The PDK used here is ASAP7 with modified .lib files: the timing, capacitance and power values were changed, while the .lef, .gds and wire RC files are unchanged. All results below are for the modified .lib, and differ from what the original PDK gives.

[config.mk]
export PLATFORM = asap7
export DESIGN_NAME = isp8_flow_ctrl_pc
export DESIGN_NICKNAME = d
export VERILOG_FILES = /design/src/rtl/isp8_flow_ctrl_pc.sv
export SDC_FILE = /design/constraint.sdc
export NUM_CORES = 1
export LEC_CHECK = 0
export BUFFER_PORTS_ARGS = -buffer_cell BUFx4_ASAP7_75t_R
export CAP_MARGIN = 25
export CORE_MARGIN = 1
export CORE_UTILIZATION = 52
export CORNER = WC
export CTS_BUF_LIST = BUFx8_ASAP7_75t_R
export DETAILED_ROUTE_END_ITERATION = 10
export GPL_ROUTABILITY_DRIVEN = 0
export PLACE_DENSITY = 0.71
export SYNTH_ARGS = -nofsm -noshare
export SYNTH_HDL_FRONTEND = slang
export SYNTH_SLANG_ARGS = --single-unit
export WC_NLDM_LIB_FILES = /design/modified/asap7sc7p5t_AO_RVT_SS_nldm_211120.lib /design/modified/asap7sc7p5t_INVBUF_RVT_SS_nldm_220122.lib /design/modified/asap7sc7p5t_OA_RVT_SS_nldm_211120.lib /design/modified/asap7sc7p5t_SIMPLE_RVT_SS_nldm_211120.lib /design/modified/asap7sc7p5t_SEQ_RVT_SS_nldm_220123.lib
[constraint.sdc]
# times in ps, capacitances in fF
create_clock -name clk -period 1290 [get_ports clk]
set_input_delay 129 -clock clk [delete_from_list [all_inputs] [get_ports clk]]
set_output_delay 129 -clock clk [all_outputs]
set_load 0.5 [all_outputs]
[src/rtl/isp8_flow_ctrl_pc.sv]
// isp8_flow_ctrl_pc
//   Program counter, circular call stack and interrupt sequencer for the isp8
//   core. Each instruction is fetched, then executed. Execution can be
//   stretched while io_busy is high. An optional interrupt-entry cycle may
//   follow the execute cycle.
// Ports
//   clk, rst_n                       clock / async active-low reset
//   prom_addr, prom_rd               PROM address (= pc) and read strobe (FETCH)
//   exec_en                          decoder instruction is in EXEC
//   io_busy                          holds EXEC, suppresses commit
//   bz..b, callz..call, ret, iret,
//   seti, clri                       decoded instruction strobes
//   addr_jmp                         branch/call offset (mod 2^PROM_AW)
//   carry_flag, zero_flag            datapath C/Z
//   intr_req / intr_ack              level request / entry pulse
//   ie_flag                          interrupt enable
//   flag_restore, restore_c/z        iret flag restore pulse and values
//   stack_ovf, stack_unf             sticky stack error flags
module isp8_flow_ctrl_pc #(
  parameter int unsigned        PROM_AW    = 10,
  parameter int unsigned        STACK_AW   = 4,
  parameter logic [PROM_AW-1:0] INT_VECTOR = '0
) (
  input  logic               clk,
  input  logic               rst_n,
  output logic [PROM_AW-1:0] prom_addr,
  output logic               prom_rd,
  output logic               exec_en,
  input  logic               io_busy,
  input  logic               bz,
  input  logic               bnz,
  input  logic               bc,
  input  logic               bnc,
  input  logic               b,
  input  logic               callz,
  input  logic               callnz,
  input  logic               callc,
  input  logic               callnc,
  input  logic               call,
  input  logic               ret,
  input  logic               iret,
  input  logic               seti,
  input  logic               clri,
  input  logic [PROM_AW-1:0] addr_jmp,
  input  logic               carry_flag,
  input  logic               zero_flag,
  input  logic               intr_req,
  output logic               intr_ack,
  output logic               ie_flag,
  output logic               flag_restore,
  output logic               restore_c,
  output logic               restore_z,
  output logic               stack_ovf,
  output logic               stack_unf
);

  localparam int unsigned EW = PROM_AW + 2;
  localparam logic [PROM_AW-1:0]  PC_ONE   = {{(PROM_AW-1){1'b0}}, 1'b1};
  localparam logic [STACK_AW-1:0] SP_ONE   = {{(STACK_AW-1){1'b0}}, 1'b1};
  localparam logic [STACK_AW:0]   CNT_ONE  = {{STACK_AW{1'b0}}, 1'b1};
  localparam logic [STACK_AW:0]   CNT_FULL = {1'b1, {STACK_AW{1'b0}}};

  typedef enum logic [1:0] {ST_IDLE, ST_FETCH, ST_EXEC, ST_INTR} state_t;

  state_t              state, state_nxt;
  logic [PROM_AW-1:0]  pc;
  logic [STACK_AW-1:0] sp;
  logic [STACK_AW:0]   count;
  logic                ie;
  logic [EW-1:0]       stack_mem [0:(1<<STACK_AW)-1];

  logic                commit, br_taken, call_taken, is_pop;
  logic                ie_new, do_push, do_pop, take_intr;
  logic [PROM_AW-1:0]  pc_inc, next_pc;
  logic [EW-1:0]       pop_data, push_data;

  assign prom_addr = pc;
  assign ie_flag   = ie;

  always_ff @(posedge clk or negedge rst_n) begin
    if (!rst_n) state <= ST_IDLE;
    else        state <= state_nxt;
  end

  always_comb begin
    state_nxt = state;
    prom_rd   = 1'b0;
    exec_en   = 1'b0;
    unique case (state)
      ST_IDLE:  state_nxt = ST_FETCH;
      ST_FETCH: begin
        prom_rd   = 1'b1;
        state_nxt = ST_EXEC;
      end
      ST_EXEC: begin
        exec_en = 1'b1;
        if (!io_busy) state_nxt = take_intr ? ST_INTR : ST_FETCH;
      end
      ST_INTR:  state_nxt = ST_FETCH;
      default:  state_nxt = ST_IDLE;
    endcase
  end

  always_comb begin
    commit     = (state == ST_EXEC) && !io_busy;
    br_taken   = b | (bz & zero_flag) | (bnz & ~zero_flag)
               | (bc & carry_flag) | (bnc & ~carry_flag);
    call_taken = call | (callz & zero_flag) | (callnz & ~zero_flag)
               | (callc & carry_flag) | (callnc & ~carry_flag);
    is_pop     = ret | iret;
    // seti/iret take effect before the interrupt check of the same commit
    if (iret | seti) ie_new = 1'b1;
    else if (clri)   ie_new = 1'b0;
    else             ie_new = ie;
    take_intr  = ie_new & intr_req;
    pc_inc     = pc + PC_ONE;
    pop_data   = (count == '0) ? '0 : stack_mem[sp - SP_ONE];
    if (is_pop)                     next_pc = pop_data[PROM_AW-1:0];
    else if (br_taken | call_taken) next_pc = pc + addr_jmp;
    else                            next_pc = pc_inc;
    do_pop     = commit & is_pop;
    // INTR pushes pc, which already holds the committed next_pc
    do_push    = (commit & call_taken & ~is_pop) | (state == ST_INTR);
    push_data  = (state == ST_INTR) ? {zero_flag, carry_flag, pc}
                                    : {zero_flag, carry_flag, pc_inc};
  end

  always_ff @(posedge clk) begin
    if (do_push) stack_mem[sp] <= push_data;
  end

  always_ff @(posedge clk or negedge rst_n) begin
    if (!rst_n) begin
      pc           <= '0;
      sp           <= '0;
      count        <= '0;
      ie           <= 1'b0;
      intr_ack     <= 1'b0;
      flag_restore <= 1'b0;
      restore_c    <= 1'b0;
      restore_z    <= 1'b0;
      stack_ovf    <= 1'b0;
      stack_unf    <= 1'b0;
    end else begin
      intr_ack     <= commit & take_intr;
      flag_restore <= commit & iret;
      if (commit) begin
        pc <= next_pc;
        ie <= ie_new;
      end else if (state == ST_INTR) begin
        pc <= INT_VECTOR;
        ie <= 1'b0;
      end
      // full push overwrites the oldest slot, which is where sp already points
      if (do_push) begin
        sp <= sp + SP_ONE;
        if (count == CNT_FULL) stack_ovf <= 1'b1;
        else                   count <= count + CNT_ONE;
      end else if (do_pop) begin
        restore_z <= pop_data[EW-1];
        restore_c <= pop_data[EW-2];
        if (count == '0) begin
          stack_unf <= 1'b1;
        end else begin
          sp    <= sp - SP_ONE;
          count <= count - CNT_ONE;
        end
      end
    end
  end

endmodule
[asap7_excerpts/config.mk]
# From asap7/config.mk (excerpt)
# A value set with ?= is a default, which the design's own settings replace.
export DONT_USE_CELLS          = *x1p*_ASAP7* *xp*_ASAP7*
export DONT_USE_CELLS          += SDF* ICG*
export IO_PLACER_H             ?= M4
export IO_PLACER_V             ?= M5
export MIN_ROUTING_LAYER       ?= M2
export MIN_CLK_ROUTING_LAYER   ?= M4
export MAX_ROUTING_LAYER       ?= M7
[asap7_excerpts/tech.lef]
# From asap7/lef/asap7_tech_1x_201209.lef (excerpt)
LAYER M1
  TYPE ROUTING ;
  DIRECTION VERTICAL ;
  PITCH 0.036 ;
  WIDTH 0.018 ;
END M1
LAYER M2
  TYPE ROUTING ;
  DIRECTION HORIZONTAL ;
  WIDTH 0.018 ;
  PITCH 0.045 0.036 ;
END M2
LAYER M3
  TYPE ROUTING ;
  DIRECTION VERTICAL ;
  PITCH 0.036 ;
  WIDTH 0.018 ;
END M3
LAYER M4
  TYPE ROUTING ;
  DIRECTION HORIZONTAL ;
  PITCH 0.048 ;
  WIDTH 0.024 ;
END M4
LAYER M5
  TYPE ROUTING ;
  DIRECTION VERTICAL ;
  PITCH 0.048 ;
  WIDTH 0.024 ;
END M5
LAYER M6
  TYPE ROUTING ;
  DIRECTION HORIZONTAL ;
  PITCH 0.064 ;
  WIDTH 0.032 ;
END M6
LAYER M7
  TYPE ROUTING ;
  DIRECTION VERTICAL ;
  PITCH 0.064 ;
  WIDTH 0.032 ;
  TYPE ROUTING ;
  DIRECTION VERTICAL ;
END M7
# From asap7/lef/asap7sc7p5t_28_R_1x_220121a.lef (excerpt)
SITE asap7sc7p5t
  CLASS CORE ;
  SIZE 0.054 BY 0.270 ;
END asap7sc7p5t
[asap7_excerpts/setRC.tcl]
# From asap7/setRC.tcl (excerpt)
# Resistance in kohm and capacitance in fF, per um of wire. Final timing uses extracted values instead.
set_layer_rc -layer M2 -resistance 4.62311E-02 -capacitance 1.84542E-01
set_layer_rc -layer M3 -resistance 3.63251E-02 -capacitance 1.53955E-01
set_layer_rc -layer M4 -resistance 2.03083E-02 -capacitance 1.89434E-01
set_layer_rc -layer M5 -resistance 1.93005E-02 -capacitance 1.71593E-01
set_layer_rc -layer M6 -resistance 1.18619E-02 -capacitance 1.76146E-01
set_layer_rc -layer M7 -resistance 1.25311E-02 -capacitance 1.47030E-01
set_wire_rc -signal -resistance 3.23151E-02 -capacitance 1.73323E-01
set_wire_rc -clock -resistance 5.13971E-02 -capacitance 1.44549E-01
[asap7_excerpts/modified/cells.lib]
/* modified .lib (not the original values) */
/* An excerpt, not the whole library; the values are the modified ones that the flow read. It holds,
   for a selection of cell families, the type with the most instances after synthesis of the first
   run. Some cells of the worst setup path after layout of the first run are included. Delay tables
   are given for some arcs of that path, cut to the rows and columns near its slews and loads. Of an
   arc's conditions, only those that set its delay on the path are kept. The other tables are
   samples, cut to their first index points. All files have the units and conditions of the first.
   Everything else is left out. */
/* /design/modified/asap7sc7p5t_AO_RVT_SS_nldm_211120.lib (modified) */
library (asap7sc7p5t_AO_RVT_SS_nldm_211120) {
  delay_model : table_lookup;
  capacitive_load_unit (1,ff);
  leakage_power_unit : "1pW";
  time_unit : "1ps";
  voltage_unit : "1V";
  input_threshold_pct_fall : 50;
  input_threshold_pct_rise : 50;
  nom_voltage : 0.63;
  output_threshold_pct_fall : 50;
  output_threshold_pct_rise : 50;
  slew_lower_threshold_pct_fall : 10;
  slew_lower_threshold_pct_rise : 10;
  slew_upper_threshold_pct_fall : 90;
  slew_upper_threshold_pct_rise : 90;
  lu_table_template (delay_template_7x7_x1) {
    variable_1 : input_net_transition;
    variable_2 : total_output_net_capacitance;
  }
  cell (AO21x1_ASAP7_75t_R) {
    area : 0.08748;
    leakage_power () {
      value : 2792.25;
    }
    pin (Y) {
      direction : output;
      function : "(A1 * A2) + (B)";
    }
    pin (A1) {
      direction : input;
      capacitance : 0.540231;
    }
    pin (A2) {
      direction : input;
      capacitance : 0.554665;
    }
    pin (B) {
      direction : input;
      capacitance : 0.555598;
    }
  }
  cell (AO21x2_ASAP7_75t_R) {
    area : 0.10206;
    pin (Y) {
      direction : output;
      function : "(A1 * A2) + (B)";
      timing () {
        related_pin : "A1";
        timing_sense : positive_unate;
        timing_type : combinational;
        cell_rise (delay_template_7x7_x1) {
          index_1 ("40, 80");
          index_2 ("2.88, 5.76");
          values ( \
            "45.8861, 56.4507", \
            "54.1888, 64.8875" \
          );
        }
      }
    }
    pin (A1) {
      direction : input;
      capacitance : 0.540701;
    }
    pin (A2) {
      direction : input;
      capacitance : 0.55617;
    }
    pin (B) {
      direction : input;
      capacitance : 0.556802;
    }
  }
}
/* /design/modified/asap7sc7p5t_INVBUF_RVT_SS_nldm_220122.lib (modified) */
library (asap7sc7p5t_INVBUF_RVT_SS_nldm_211120) {
  lu_table_template (delay_template_7x7_x1) {
    variable_1 : input_net_transition;
    variable_2 : total_output_net_capacitance;
  }
  cell (BUFx2_ASAP7_75t_R) {
    area : 0.0729;
    leakage_power () {
      value : 3488.92;
    }
    pin (Y) {
      direction : output;
      function : "A";
      timing () {
        related_pin : "A";
        timing_sense : positive_unate;
        timing_type : combinational;
        cell_rise (delay_template_7x7_x1) {
          index_1 ("5, 10");
          index_2 ("1.44, 2.88, 5.76");
          values ( \
            "33.9259, 41.2897, 54.7179", \
            "36.5628, 43.9596, 57.2497" \
          );
        }
      }
    }
    pin (A) {
      direction : input;
      capacitance : 0.53689;
    }
  }
  cell (INVx1_ASAP7_75t_R) {
    area : 0.04374;
    leakage_power () {
      value : 841.518;
    }
    pin (Y) {
      direction : output;
      function : "!A";
      timing () {
        related_pin : "A";
        timing_sense : negative_unate;
        timing_type : combinational;
        cell_fall (delay_template_7x7_x1) {
          index_1 ("80, 160");
          index_2 ("1.44, 2.88, 5.76");
          values ( \
            "34.5127, 47.1097, 65.6381", \
            "46.9407, 64.2989, 90.5993" \
          );
        }
      }
    }
    pin (A) {
      direction : input;
      capacitance : 0.463013;
    }
  }
}
/* /design/modified/asap7sc7p5t_OA_RVT_SS_nldm_211120.lib (modified) */
library (asap7sc7p5t_OA_RVT_SS_nldm_211120) {
  lu_table_template (delay_template_7x7_x1) {
    variable_1 : input_net_transition;
    variable_2 : total_output_net_capacitance;
  }
  power_lut_template (power_template_7x7_x1) {
    variable_1 : input_transition_time;
    variable_2 : total_output_net_capacitance;
  }
  cell (OA21x2_ASAP7_75t_R) {
    area : 0.10206;
    leakage_power () {
      value : 3444.04;
    }
    pin (Y) {
      direction : output;
      function : "(A1 * B) + (A2 * B)";
      timing () {
        related_pin : "A1";
        timing_sense : positive_unate;
        timing_type : combinational;
        cell_rise (delay_template_7x7_x1) {
          index_1 ("5, 10");
          index_2 ("1.44, 2.88");
          values ( \
            "55.2611, 65.8791", \
            "58.063, 68.6956" \
          );
        }
      }
      internal_power () {
        related_pin : "B";
        when : "(!A1 * A2)";
        rise_power (power_template_7x7_x1) {
          index_1 ("5, 10");
          index_2 ("1.44, 2.88, 5.76");
          values ( \
            "0.139031, 0.145138, 0.150828", \
            "0.137085, 0.142978, 0.148766" \
          );
        }
      }
    }
    pin (A1) {
      direction : input;
      capacitance : 0.436054;
    }
    pin (A2) {
      direction : input;
      capacitance : 0.461485;
    }
    pin (B) {
      direction : input;
      capacitance : 0.451867;
    }
  }
}
/* /design/modified/asap7sc7p5t_SIMPLE_RVT_SS_nldm_211120.lib (modified) */
library (asap7sc7p5t_SIMPLE_RVT_SS_nldm_211120) {
  lu_table_template (delay_template_7x7_x1) {
    variable_1 : input_net_transition;
    variable_2 : total_output_net_capacitance;
  }
  power_lut_template (power_template_7x7_x1) {
    variable_1 : input_transition_time;
    variable_2 : total_output_net_capacitance;
  }
  cell (AND2x2_ASAP7_75t_R) {
    area : 0.08748;
    leakage_power () {
      value : 2710.15;
    }
    pin (Y) {
      direction : output;
      function : "(A * B)";
    }
    pin (A) {
      direction : input;
      capacitance : 0.420646;
    }
    pin (B) {
      direction : input;
      capacitance : 0.460965;
    }
  }
  cell (AND3x1_ASAP7_75t_R) {
    area : 0.08748;
    pin (Y) {
      direction : output;
      function : "(A * B * C)";
      timing () {
        related_pin : "A";
        timing_sense : positive_unate;
        timing_type : combinational;
        cell_rise (delay_template_7x7_x1) {
          index_1 ("40, 80, 160");
          index_2 ("5.76, 11.52");
          values ( \
            "145.318, 214.959", \
            "163.318, 233.049", \
            "188.447, 258.782" \
          );
        }
      }
    }
    pin (A) {
      direction : input;
      capacitance : 0.515748;
    }
    pin (B) {
      direction : input;
      capacitance : 0.480465;
    }
    pin (C) {
      direction : input;
      capacitance : 0.479722;
    }
  }
  cell (FAx1_ASAP7_75t_R) {
    area : 0.20412;
    leakage_power () {
      value : 4857.18;
    }
    pin (CON) {
      direction : output;
      function : "(!A * !B) + (!A * !CI) + (!B * !CI)";
      timing () {
        related_pin : "CI";
        timing_sense : negative_unate;
        timing_type : combinational;
        when : "(!A * B)";
        cell_rise (delay_template_7x7_x1) {
          index_1 ("40, 80");
          index_2 ("0.72, 1.44");
          values ( \
            "64.4887, 80.3434", \
            "82.8085, 101.64" \
          );
        }
      }
    }
    pin (SN) {
      direction : output;
      function : "(A * B * !CI) + (A * !B * CI) + (!A * B * CI) + (!A * !B * !CI)";
    }
    pin (A) {
      direction : input;
      capacitance : 1.32832;
    }
    pin (B) {
      direction : input;
      capacitance : 1.45342;
    }
    pin (CI) {
      direction : input;
      capacitance : 1.10292;
    }
  }
  cell (NAND2x1_ASAP7_75t_R) {
    area : 0.08748;
    leakage_power () {
      value : 1417.66;
    }
    pin (Y) {
      direction : output;
      function : "(!A) + (!B)";
      timing () {
        related_pin : "A";
        timing_sense : negative_unate;
        timing_type : combinational;
        cell_rise (delay_template_7x7_x1) {
          index_1 ("5, 10");
          index_2 ("0.72, 1.44, 2.88");
          values ( \
            "24.6068, 32.4093, 47.6855", \
            "27.3097, 35.1791, 50.5188" \
          );
        }
      }
      internal_power () {
        related_pin : "B";
        rise_power (power_template_7x7_x1) {
          index_1 ("5, 10");
          index_2 ("0.72, 1.44");
          values ( \
            "0.143996, 0.1485", \
            "0.138082, 0.143721" \
          );
        }
      }
    }
    pin (A) {
      direction : input;
      capacitance : 0.82316;
    }
    pin (B) {
      direction : input;
      capacitance : 0.822755;
    }
  }
  cell (NOR2x1_ASAP7_75t_R) {
    area : 0.08748;
    leakage_power () {
      value : 2434.55;
    }
    pin (Y) {
      direction : output;
      function : "(!A * !B)";
      timing () {
        related_pin : "A";
        timing_sense : negative_unate;
        timing_type : combinational;
        cell_rise (delay_template_7x7_x1) {
          index_1 ("5, 10, 20");
          index_2 ("0.72, 1.44, 2.88");
          values ( \
            "26.3555, 35.1442, 52.5297", \
            "29.4402, 38.294, 55.751", \
            "34.7802, 43.7002, 61.2634" \
          );
        }
      }
    }
    pin (A) {
      direction : input;
      capacitance : 0.761566;
    }
    pin (B) {
      direction : input;
      capacitance : 0.77408;
    }
  }
  cell (OR3x1_ASAP7_75t_R) {
    area : 0.08748;
    leakage_power () {
      value : 1502.17;
    }
    pin (Y) {
      direction : output;
      function : "(A) + (B) + (C)";
      timing () {
        related_pin : "A";
        timing_sense : positive_unate;
        timing_type : combinational;
        cell_rise (delay_template_7x7_x1) {
          index_1 ("5, 10");
          index_2 ("0.72, 1.44, 2.88");
          values ( \
            "19.6358, 24.6103, 34.1424", \
            "21.4159, 26.4148, 35.9918" \
          );
        }
      }
    }
    pin (A) {
      direction : input;
      capacitance : 0.433851;
    }
    pin (B) {
      direction : input;
      capacitance : 0.403613;
    }
    pin (C) {
      direction : input;
      capacitance : 0.404025;
    }
  }
  cell (TIEHIx1_ASAP7_75t_R) {
    area : 0.04374;
    leakage_power () {
      value : 1.06081;
    }
    pin (H) {
      direction : output;
      function : "1";
    }
  }
  cell (XNOR2x2_ASAP7_75t_R) {
    area : 0.16038;
    leakage_power () {
      value : 3148.76;
    }
    pin (Y) {
      direction : output;
      function : "(A * B) + (!A * !B)";
      timing () {
        related_pin : "B";
        timing_sense : negative_unate;
        timing_type : combinational;
        when : "!A";
        cell_rise (delay_template_7x7_x1) {
          index_1 ("10, 20, 40, 80");
          index_2 ("1.44, 2.88, 5.76");
          values ( \
            "71.4242, 79.9613, 95.6463", \
            "76.2529, 84.7768, 100.499", \
            "85.4206, 93.9591, 109.894", \
            "98.1462, 106.661, 122.363" \
          );
        }
      }
    }
    pin (A) {
      direction : input;
      capacitance : 0.866103;
    }
    pin (B) {
      direction : input;
      capacitance : 0.824439;
    }
  }
}
/* /design/modified/asap7sc7p5t_SEQ_RVT_SS_nldm_220123.lib (modified) */
library (asap7sc7p5t_SEQ_RVT_SS_nldm_220123) {
  lu_table_template (delay_template_7x7) {
    variable_1 : input_net_transition;
    variable_2 : total_output_net_capacitance;
  }
  power_lut_template (passive_power_template_7x1) {
    variable_1 : input_transition_time;
  }
  cell (DFFASRHQNx1_ASAP7_75t_R) {
    area : 0.37908;
    pin (QN) {
      direction : output;
      function : "IQN";
      timing () {
        related_pin : "CLK";
        timing_sense : non_unate;
        timing_type : rising_edge;
        cell_fall (delay_template_7x7) {
          index_1 ("20, 40");
          index_2 ("2.88, 5.76");
          values ( \
            "179.47, 213.164", \
            "190.809, 224.48" \
          );
        }
      }
    }
    pin (CLK) {
      direction : input;
      capacitance : 0.364545;
    }
    pin (D) {
      direction : input;
      capacitance : 0.443361;
    }
    pin (RESETN) {
      direction : input;
      capacitance : 0.591381;
    }
    pin (SETN) {
      direction : input;
      capacitance : 0.862184;
    }
    ff (IQN,IQNN) {
      clear : "!SETN";
      clocked_on : "CLK";
      next_state : "!D";
      preset : "!RESETN";
    }
  }
  cell (DFFHQNx1_ASAP7_75t_R) {
    area : 0.2916;
    leakage_power () {
      value : 2896.38;
    }
    pin (QN) {
      direction : output;
      function : "IQN";
    }
    pin (CLK) {
      direction : input;
      capacitance : 0.375176;
      internal_power () {
        when : "(!D * !QN)";
        fall_power (passive_power_template_7x1) {
          index_1 ("5, 10, 20");
          values ( \
            "0.586693, 0.583959, 0.578633" \
          );
        }
      }
    }
    pin (D) {
      direction : input;
      capacitance : 0.44077;
    }
    ff (IQN,IQNN) {
      clocked_on : "CLK";
      next_state : "!D";
    }
  }
}
# results with the modified .lib
# After elaboration in Yosys (flattened, before gate mapping)
# Memories as Yosys holds them, arrays and structs flattened.
# Cells that the tools add are included.
# word_totals
word_cells	91
ram_bits	192
ff_bits	28
latch_bits	0
output_inout_bits	19
mem_count	1
input_bits	30
mem_bits_ro	0
# classes
n_shift	0
eq_ne	7
n_mux	24
reduce_logical	12
mul	0
n_addsub	6
div_mod_pow	0
bitwise	30
order_cmp	0
# memory_table
memory	depth	width	rd	rd_clocked_by_memory_dff	write_ports	line_no	rtl
stack_mem	16	12	1	0	1	70	logic [EW-1:0] stack_mem [0:(1<<STACK_AW)-1];
# ops
op	n
2-to-1 mux 10 bit	5
2-to-1 mux 5 bit	4
bitwise AND 1 bit	14
2-to-1 mux 12 bit	1
2-to-1 mux 4 bit	3
OR 1 bit	12
adder 10 x 1 -> 10 bit, second input constant	1
adder 10 bit	1
2-to-1 mux 1 bit	8
!= test 2 bit, second input constant	3
one-hot mux 2 bit (3 select lines)	1
AND reduction 2 bit	3
AND reduction 3 bit	2
adder 5 x 1 -> 5 bit, second input constant	1
equality test 5 bit, second input constant	1
zero test 5 bit	1
subtractor 5 x 1 -> 5 bit, second input constant	1
adder 4 x 1 -> 4 bit, second input constant	1
equality test 2 bit, second input constant	2
2-to-1 mux 2 bit	2
inverter 1 bit	4
nonzero test 2 bit	2
subtractor 4 x 1 -> 4 bit, second input constant	1
equality test 2 x 1 -> 1 bit, second input constant	1
other kinds (4)	4

# Logic depth before layout (Yosys ltp)
# Gate-level depths: netlist of the first run.
# logic_depth
ltp_word	10
mapped_depth	13
ltp_nobuf	11

# Least setup slack after synthesis of the first run
# Ideal clock, no wire load.
# synth_path
kind	register -> register
start	register state[1]
end	register count[3]
synth_period_minus_slack_ps	1012.0
path_slack_ps	278.0
n_path_buf	2
t_arrival_ps	950.8
path_stages_with_launch	14
setup_ps	61.2
required_time_ps	1228.8
path_cell_list	DFFASRHQNx1 INVx1 AND3x1 BUFx3 AND2x4 AO21x2 INVx3 BUFx6f FAx1 INVx1 FAx1 XNOR2x2 AND2x2 XNOR2x2
# synth_via
elab_chain_cells	7
word_cells_on_any_way	12
cone_classes	eq/ne: 4; mux: 1; bitwise: 4; reduce/logical: 3
# synth_lines
element	line_no	rtl
start, declared	65	state_t state, state_nxt;
start signal, assigned	82	else state <= state_nxt;
equality test 2 bit	105	commit = (state == ST_EXEC) && !io_busy;
logical AND 1 bit	105	
bitwise AND 1 bit (2 in series)	123	do_push = (commit & call_taken & ~is_pop) | (state == ST_INTR);
OR 1 bit	123	
!= test 2 bit (no source line) or nonzero test 2 bit (tied branches)	--	
AND reduction 3 bit (no source line)	--	
end signal, assigned	158	else count <= count + CNT_ONE;
end signal, assigned	166	count <= count - CNT_ONE;
end, declared	68	logic [STACK_AW:0] count;
# Parallel ways exist; a longest one is shown, timed or not.
# A chain may end at the register's enable or synchronous reset.

# Worst setup path after layout of the first run
# Same ends and word-level chain as after synthesis.

# Cells and area after synthesis of the first run, for the excerpt's cell types
# synth_cell_usage
cell	n	total_area_um2
NAND2x1	305	26.681
OA21x2	203	20.718
DFFHQNx1	192	55.987
INVx1	129	5.642
BUFx2	68	4.957
OR3x1	62	5.424
AO21x1	36	3.149
XNOR2x2	31	4.972
DFFASRHQNx1	28	10.614
AND2x2	17	1.487
AND3x1	16	1.400
NOR2x1	11	0.962
FAx1	3	0.612
AO21x2	1	0.102
TIEHIx1	1	0.044
types not in the excerpt (29)	230	28.402
total	1333	171.155

# Cell delays on the worst setup path of the routed design of the first run
# Extracted parasitics: loads include the wires, and delays are computed at the effective capacitance, not at the whole load.
# layout_launch
kind	register -> register
launch_clock_arrival_ps	171.9
# layout_arcs
cell	arc	edge_in_out	input_wire_delay_ps	input_slew_ps	fanout	load_fF	cell_delay_ps	t_out_ps
DFFASRHQNx1	CLK->QN	rise->fall	0.0	31.3	5	2.97	186.8	358.7
INVx1	A->Y	fall->rise	0.3	100.3	2	1.27	39.1	398.1
AND3x1	A->Y	rise->rise	0.1	47.7	7	6.23	153.8	552.0
AND2x4	B->Y	rise->rise	1.1	188.5	9	6.16	128.1	681.1
AO21x2	A1->Y	rise->rise	1.3	64.9	5	4.51	56.9	739.3
INVx3	A->Y	rise->fall	0.4	43.8	22	14.01	43.5	783.2
FAx1	CI->CON	fall->rise	0.8	61.0	2	1.20	85.6	869.6
INVx1	A->Y	rise->fall	0.1	123.1	2	1.68	43.7	913.4
FAx1	CI->CON	fall->rise	0.1	48.3	1	0.92	72.9	986.4
XNOR2x2	A->Y	rise->fall	0.1	111.4	1	0.56	118.3	1104.7
AND2x2	B->Y	fall->fall	0.0	26.0	1	0.87	64.0	1168.7
XNOR2x2	B->Y	fall->rise	0.1	26.2	1	0.50	73.6	1242.4
# layout_path_end
t_arrival_ps	1242.4
required_time_ps	1421.0
path_slack_ps	178.6

# results with the modified .lib
==> results of run 1 <==
## stage by stage
step,utilization [%],setup WS [ps],instances
after global routing,55.69,149.5,1503
after global placement,53.54,201.9,1454
final,55.69,178.6,1503
after floorplan,-,278.0,1360
after CTS,55.69,186.5,1503
after detailed placement,53.54,186.3,1454
## sequential cells by signal, indices dropped and copies added, names as in the netlist
name          count
restore_z         1
state             2
stack_mem       192
restore_c         1
sp                4
ie_flag           1
stack_unf         1
count             5
intr_ack          1
prom_addr        10
flag_restore      1
stack_ovf         1
## path summary, 6_finish.rpt
kind                       startpoint        end  slack [ps]
max in group asynchronous       rst_n  restore_z        1159
min reg2reg                 stack_unf  stack_unf         141
min                           io_busy   state[0]          21
max reg2reg                  state[1]   count[3]         179
max                          state[1]   count[3]         179
min in group asynchronous       rst_n   count[4]          54
## timing repair
action	in CTS	in global routing
setup buffers	0	0
hold endpoints to repair	30	0
hold buffers	3	0
## critical path: cells and delay by family, from the launching register on
family | cells | cell delay, ps
adder cells (fa/ha/maj) | 2 | 159
buffers and inverters | 3 | 126
AO/OA/AOI/OAI | 1 | 57
AND/OR/NAND/NOR | 3 | 346
flip-flops | 1 | 187
XOR/XNOR | 2 | 192
## final cells by class
cell class	count	share of cell area, %
Clock buffer	34	3.314
Clock inverter	12	0.4224
Inverter	132	3.257
Tie cell	28	0.6823
Multi-Input combinational cell	870	49.16
Tap cell	132	2.144
Timing Repair Buffer	75	3.923
Sequential cell	220	37.10
## logic make-up after synthesis
kind of cell	synth area share, %
and+or+nand+nor	23.65
buffers and inverters	9.507
AOI/OAI and AO/OA	23.95
DFF	38.91
adders and majority gates	0.5878
other	0.02556
xor gates and xnor gates	3.373
## power by group through the flow
| stage | clock [uW] | combinational (uW) | sequential, uW |
|---|---|---|---|
| after global placement | 0 | 437 | 438 |
| after floorplan | 0 | 397 | 431 |
| after detailed placement | 0 | 439 | 438 |
| final | 119 | 443 | 430 |
| after global routing | 125 | 465 | 435 |
| after CTS | 120 | 442 | 430 |
## synth_stat cells, drive strengths merged (6+ instances only)
cell         n
NAND2      305
OA21       203
DFFHQN     192
INV        132
BUF        110
OA211      101
OR3         62
AO21        37
XNOR2       31
DFFASRHQN   28
AND2        18
AND3        16
OR4         12
NOR2        11
AND4         8
AO221        7
AO32         6
OR5          6
## routing by layer
layer | vias up | global-route usage, % | part of all wire, %
M1 | 4459 | - | -
M4 | 59 | 1.548 | 9.9
M7 | - | 0 | 0
M2 | 6477 | 26.23 | 41
M3 | 593 | 19.57 | 47
M5 | 0 | 1.525 | 1.7
M6 | 0 | 0 | 0
## placed cells by master (no fill, tap or decap), types with 6 or more instances in the layout
master and n:
XNOR2x2 31, TIEHIx1 28, BUFx4 48, OR5x1 6, AO21x1 36, NOR2x1 11
NAND2x1 305, OA21x2 203, AND4x1 8, DFFHQNx1 192, OA211x2 101, OR3x1 62
AO32x1 6, OR4x1 12, DFFASRHQNx1 28, INVx1 134, BUFx2 23, AND3x1 16
AND2x2 17, BUFx8 34, AO221x1 7
==> impl_metrics.ini, run 1 <==
[outcome]
status = finished, final reports clean

[detailed_routing]
post_drt_wl_per_cell_um = 2.286
drt-total-wl_um = 3436
postRouteAntennaNets = 0
drtIter0Drc = 329
routed-via-count = 11590
viasPerCell = 7.710
dr_wl_m4_um = 340
drt_first_pass_iters = 4
drc_errors = 0
m2_length_um = 1421
routed-wl-m3_um = 1613

[floorplan]
die_w_um = 20.14
ioPinCount = 49
initial_core_util_pct = 53.09
die_area_um2 = 405.7
rows = 66
die_h_um = 20.14
core_um2 = 322.4

[clocking]
cts_tree = built
worstSkewPairLatency_ps = 173
clk_pin_slew_ps = 31
post_cts_resized = 0
cts_buffers = 26
clockBufferDepth = 3
cts_root_buf = BUFx8
cts.sinks = 220
htree_levels = 1

[worst_setup_path]
path_class = flop to flop
rr_worst_depth = 11
cp.arrival_ps = 1242
slowest_stage = DFFASRHQNx1
setup.worst_path.end_class = flop
cp-start-kind = flop
cp_max_fo = 22
cp_slowest_stage_delay_ps = 187
cp.required_ps = 1421
crit_path_cell_trace = INVx1, AND3x1, AND2x4, AO21x2, INVx3, FAx1, INVx1, FAx1, XNOR2x2, AND2x2, XNOR2x2

[logic_synthesis]
synth-main-ff-cell = DFFHQNx1
synth_area_um2 = 171.2
synth.distinct_cells = 44
yosys-top-cells-area = DFFHQNx1 33%, NAND2x1 16%, OA21x2 12%
yosys_warnings = 1
ys_async_sr_fraction_pct = 12.73
synth_top_area_share_pct = 32.71
synth_seq_area_share_pct = 38.91
avgSynthCellArea_um2 = 0.1284
ys_ff_latch = 220
synth_cells = 1333
yosysTopAreaCell = DFFHQNx1

[timing]
worst_slew_pin_slew_ps = 259.8
rsz0062_at_grt = false
fin_crit_ps = 1111
fin_setup_tns_ps = 0
holdWs_ps = 20.80
timing.slew.headroom_pct = 18.81
clock_skew_ps = 10.63
period_share_pct = 86.15
hold_viol = 0
maxSlewViolCount = 0
setup_viol = 0
max_freq_ghz = 0.8998

[global_route]
grt_pass1_vias = 9935
grt_pass1_wl_um = 5305
grt-ovfl-total = 0
groute.usage.overall_pct = 10.04
grt_max_degree = 82

[power]
p_comb_share_pct = 44.6
cellPowerDensity_mw_per_mm2 = 5527
seqPwrFrac_pct = 43.4
total_leakage_power_uw = 2.484
switching_power_uw = 295.9
clockPowerShare_pct = 12.0
p_sw_share_pct = 29.82
worst_ir_drop_vdd_mv = 1.872
intPower_uw = 693.8
p_total_uw = 992.1

[placed_design]
hpwl_um = 2212
placed_cell_area_um2 = 172.6
port_buffers = 48

[final_layout]
seq_area_um2 = 66.60
drive_gt1_share_pct = 36.18
multiInputGateArea_um2 = 88.24
n_fill_cell = 1678
antennaDiodeCount = 0
area_growth_pct = 4.881
nets = 1386
design_area_um2 = 179.5

[run]
cap_violations = 0

[hold_path]
worstHoldPathCells = 3
min_path_type = primary input to flop
Note: power is estimated with default switching activity, not from simulation.
==> run 2: changes to the inputs <==
CORE_UTILIZATION = 30   (was 52)
PLACE_DENSITY = not set   (was 0.71)
# results with the modified .lib
==> run 2 against run 1 <==
Against the previous run:
- sequential power barely moved
- critical path type unchanged
- cell area up 0.56%
- hold slack lost 3.5 ps
- core utilization is 24 points lower
- register-to-register slack got worse by 2 ps
- setup slack lost 2.4 ps
- largest power group unchanged
- global-route usage is 3.8 points lower
- critical endpoint unchanged
- via count down 0.64%
==> impl_metrics.ini, run 2 (same netlist as run 1, synthesis figures left out) <==
[worst_setup_path]
path_class = flop to flop
slowest_stage = DFFASRHQNx1
r2r-start = state[1]
cp-start-kind = flop
setup.worst_path.end_class = flop
cp.arrival_ps = 1240
crit_buf_inv = 3
path_delay_family = simple AND/OR/NAND/NOR gates
cp_max_fo = 22
cp_slowest_stage_delay_ps = 188
cp.required_ps = 1416
critPathLaunch = state[1]
crit_path_cell_trace = INVx1, AND3x1, AND2x4, AO21x2, INVx3, FAx1, INVx1, FAx1, XNOR2x2, AND2x2, XNOR2x2

[detailed_routing]
postRouteAntennaNets = 0
drt-total-wl_um = 3525
drtIter0Drc = 299
viasPerCell = 7.433
routed-via-count = 11510
drc_errors = 0
post_drt_wl_per_cell_um = 2.276
drt_first_pass_iters = 4

[floorplan]
initial_core_util_pct = 30.25
core_um2 = 565.8
rows = 88
die_w_um = 25.89
die_area_um2 = 670.0
ioPinCount = 49
die_h_um = 25.89

[outcome]
status = finished, final reports clean

[final_layout]
design_area_um2 = 180.5
area_growth_pct = 5.469
layout_common_cells = 305 x NAND2x1, 203 x OA21x2, 192 x DFFHQNx1
drive_gt1_share_pct = 36.05
nets = 1387
top_register = stack_mem
layout_commonest_cell = NAND2x1
largest_reg_flops = 192
antennaDiodeCount = 0

[clocking]
cts_buffers = 26
cts_root_buf = BUFx8
cts_tree = built
cts.sinks = 220
htree_levels = 1
postCtsSetupBuffers = 0
worstSkewPairLatency_ps = 177
clockBufferDepth = 3
clk_pin_slew_ps = 32

[placed_design]
placed_cell_area_um2 = 174.0
port_buffers = 48
hpwl_um = 2289

[global_route]
grt_max_degree = 113
grt_pass1_vias = 10110
groute.usage.overall_pct = 6.221
gr-usage-m2_pct = 15.83
busiest_layer = M2
grt_util_m3_pct = 12.17
grt_use_m4_pct = 1.396
grt_pass1_wl_um = 5457
grt-ovfl-total = 0

[power]
cellPowerDensity_mw_per_mm2 = 5475
total_leakage_power_uw = 2.468
worst_ir_drop_vdd_mv = 1.603

[timing]
fin_crit_ps = 1114
max_freq_ghz = 0.8978
clock_skew_ps = 13.32
hold_viol = 0
period_share_pct = 86.34
fin_setup_tns_ps = 0
timing.slew.headroom_pct = 13.56
rsz0062_at_grt = false
setup_viol = 0
maxSlewViolCount = 0
worst_slew_pin_slew_ps = 276.6

[hold_path]
min_path_type = primary input to flop
hold_path.startpoint = io_busy

[run]
cap_violations = 0
-- run 2: report_power, final --
group          total (uW)  switching (uW)  internal (uW)
Combinational         446             193            251
Sequential            429            51.5            377
Clock                 113            52.6           60.6
Total                 988             297            689
-- run 2: what timing repair did --
item / CTS / global route
hold buffers: 3 / 0
gates resized for setup: 0 / 0
endpoints found under the hold margin: 30 / 0
-- run 2: path summary, 6_finish.rpt --
| kind | endpoint | slack, ps | depth (start not counted) |
|---|---|---|---|
| worst max-delay path | count[3] | 176 | 11 |
| worst min-delay path | state[0] | 17 | 3 |
| worst max register to register | count[3] | 176 | 11 |
| worst min register to register | stack_unf | 144 | 1 |
| max in group asynchronous | prom_addr[2] | 1163 | 3 |
| min in group asynchronous | prom_addr[4] | 52 | 3 |
-- run 2: routing by layer --
| metal | wire length, um | vias to the layer above |
|---|---|---|
| M1 | - | 4462 |
| M2 | 1581 | 6483 |
| M3 | 1649 | 529 |
| M4 | 257 | 40 |
| M5 | 35 | 0 |
| M6 | 0 | 0 |
| M7 | 0 | - |
-- run 2: final cells by class --
| cell class | instances | area [um2] |
|---|---|---|
| Fill cell | 2544 | 385.3 |
| Multi-Input combinational cell | 870 | 88.24 |
| Sequential cell | 220 | 66.60 |
| Timing Repair Buffer | 76 | 7.159 |
| Inverter | 132 | 5.847 |
| Clock buffer | 30 | 5.249 |
| Tap cell | 176 | 5.132 |
| Tie cell | 28 | 1.225 |
| Clock inverter | 17 | 1.064 |
-- run 2: worst reg2reg max path, stage by stage, from the launching register on --
cell and delay (ps):
DFFASRHQNx1 188, INVx1 36, AND3x1 146, AND2x4 127, AO21x2 59, INVx3 46, FAx1 86, INVx1 44
FAx1 75, XNOR2x2 119, AND2x2 64, XNOR2x2 74
-- run 2: metrics by stage --
stage                     util [%]  worst slack (ps)  hold slack, ps  total power (uW)  instances
after floorplan                  -             278.0           82.67             827.6       1360
after global placement       30.75             201.8           143.7             879.0       1499
after detailed placement     30.75             193.0           142.8             881.7       1499
after CTS                    31.90             186.1           11.20             990.8       1549
after global routing         31.90             146.6           9.685              1026       1549
final                        31.90             176.2           17.31             988.3       1549
==> run 3: changes to the inputs <==
CTS_BUF_LIST = not set   (was BUFx8_ASAP7_75t_R)
RECOVER_POWER = 100   (was not set)
# results with the modified .lib
==> run 3 against run 2 <==
Against the previous run:
- the flow now finishes with violations (max-slew violations)
- cell area down 0.48%
- register-to-register slack worse by 60 ps
- sequential share of layout area up 0.18 points
- via count down 1.3%
- critical endpoint unchanged
- global-route usage down 0.077 points
- largest power group unchanged
- die area unchanged
- clock skew up 2.5 ps
==> impl_metrics.ini, run 3 (same netlist as run 1, synthesis figures left out) <==
[timing]
setup_viol = 0
timing.slew.headroom_pct = -25.00
max_freq_ghz = 0.8521
fin_crit_ps = 1174
clock_skew_ps = 15.84
fin_setup_tns_ps = 0
hold_viol = 0
worst_slew_pin_slew_ps = 400.0
rsz0062_at_grt = false
maxSlewViolCount = 50
period_share_pct = 90.97

[global_route]
grt_pass1_vias = 10000
groute.usage.overall_pct = 6.144
grt-ovfl-total = 0
grt_use_m4_pct = 1.190
grt_util_m3_pct = 12.19
grt_pass1_wl_um = 5409
grt_max_degree = 113
gr-usage-m2_pct = 15.81
busiest_layer = M2

[final_layout]
drive_gt1_share_pct = 35.26
n_fill_cell = 2531
multiInputGateArea_um2 = 88.17
largest_reg_flops = 192
layout.cells.non_filler = 1526
top_register = stack_mem
layout_commonest_cell = NAND2x1
nets = 1375
antennaDiodeCount = 0
area_growth_pct = 4.957
seq_area_um2 = 66.60
layout_common_cells = 305 x NAND2x1, 203 x OA21x2, 192 x DFFHQNx1

[detailed_routing]
drc_errors = 0
drt-total-wl_um = 3503
drtIter0Drc = 276
routed-via-count = 11360
viasPerCell = 7.447
post_drt_wl_per_cell_um = 2.296
drt_first_pass_iters = 4
postRouteAntennaNets = 0

[floorplan]
die_h_um = 25.89
initial_core_util_pct = 30.25
core_um2 = 565.8
ioPinCount = 49
die_w_um = 25.89
rows = 88
die_area_um2 = 670.0

[worst_setup_path]
cp_slowest_stage_delay_ps = 186
cp.required_ps = 1405
setup.worst_path.end_class = flop
cp-start-kind = flop
path_class = flop to flop
slowest_stage = DFFASRHQNx1
crit_path_cell_trace = INVx1, AND3x1, AND2x2, AO21x1, INVx3, FAx1, INVx1, FAx1, XNOR2x2, AND2x2, XNOR2x2
cp_max_fo = 22
cp.arrival_ps = 1289

[placed_design]
port_buffers = 48
place_inst = 1499
hpwl_um = 2289

[outcome]
status = finished, violations left
violations = max-slew violations

[clocking]
cts_tree = built
clockBufferDepth = 3
cts_buffers = 14
worstSkewPairLatency_ps = 172
cts.sinks = 220
post_cts_resized = 0
clk_pin_slew_ps = 30
htree_levels = 1
cts_hold_buffers = 3
postCtsSetupBuffers = 0
cts_root_buf = BUFx8

[run]
cap_violations = 0

[power]
cellPowerDensity_mw_per_mm2 = 5488
worst_ir_drop_vdd_mv = 1.532
total_leakage_power_uw = 2.466

[hold_path]
min_path_type = primary input to flop
[run 3: cell count changes in the layout (fill, tap and decap cells not counted), moves of 2 or more]
| cell | delta |
|---|---|
| BUFx16f | +12 |
| BUFx8 | -24 |
| INVx1 | -5 |
| INVx3 | -3 |
| INVx4 | -2 |
[run 3: final timing paths]
check,startpoint,to,slack (ps),depth (start not counted)
setup / recovery,state[1],count[3],116,11
hold / removal,io_busy,state[0],23,3
setup reg to reg,state[1],count[3],116,11
hold reg to reg,stack_unf,stack_unf,143,1
max in group asynchronous,rst_n,prom_addr[8],1157,3
min in group asynchronous,rst_n,stack_unf,52,3
[run 3: area by class of cell]
cell class / instances / area share, %
multi-input combinational: 870 / 49.08
sequential: 220 / 37.07
timing repair buffer: 76 / 3.977
inverter: 132 / 3.246
tap: 176 / 2.857
clock buffer: 18 / 2.727
tie: 28 / 0.6818
clock inverter: 6 / 0.3571
[run 3: per-layer routing]
metal	routed length, um	vias up
M7	0	-
M6	0	0
M5	34	0
M4	245	43
M3	1642	468
M2	1581	6426
M1	-	4427
[run 3: metrics by stage]
step                worst slack, ps  util (%)  cell area (um2)  hold WS, ps  total power (uW)
floorplan                     278.0         -            172.3        82.67             827.6
global placement              201.8     30.75            174.0        143.7             879.0
detailed placement            193.0     30.75            174.0        142.8             881.7
CTS                           177.9     31.77            179.7        16.40             988.4
global route                  79.32     31.75            179.6        17.51              1022
finish                        116.5     31.75            179.6        23.45             985.8
[run 3: report_power, final]
| part | switching (uW) | leakage (uW) | internal [uW] | total, uW |
|---|---|---|---|---|
| Clock | 51.7 | 0.202 | 58.9 | 111 |
| Sequential | 51.5 | 0.641 | 377 | 429 |
| Combinational | 193 | 1.62 | 251 | 446 |
| Total | 296 | 2.47 | 687 | 986 |
[run 3: worst max-delay path: cells and delay by family (launching register included)]
kind                     cells  cell delay [ps]
XOR/XNOR                     2              195
flip-flops                   1              186
buffers and inverters        3              140
AND/OR/NAND/NOR              3              353
AO/OA/AOI/OAI                1               76
adder cells (fa/ha/maj)      2              164
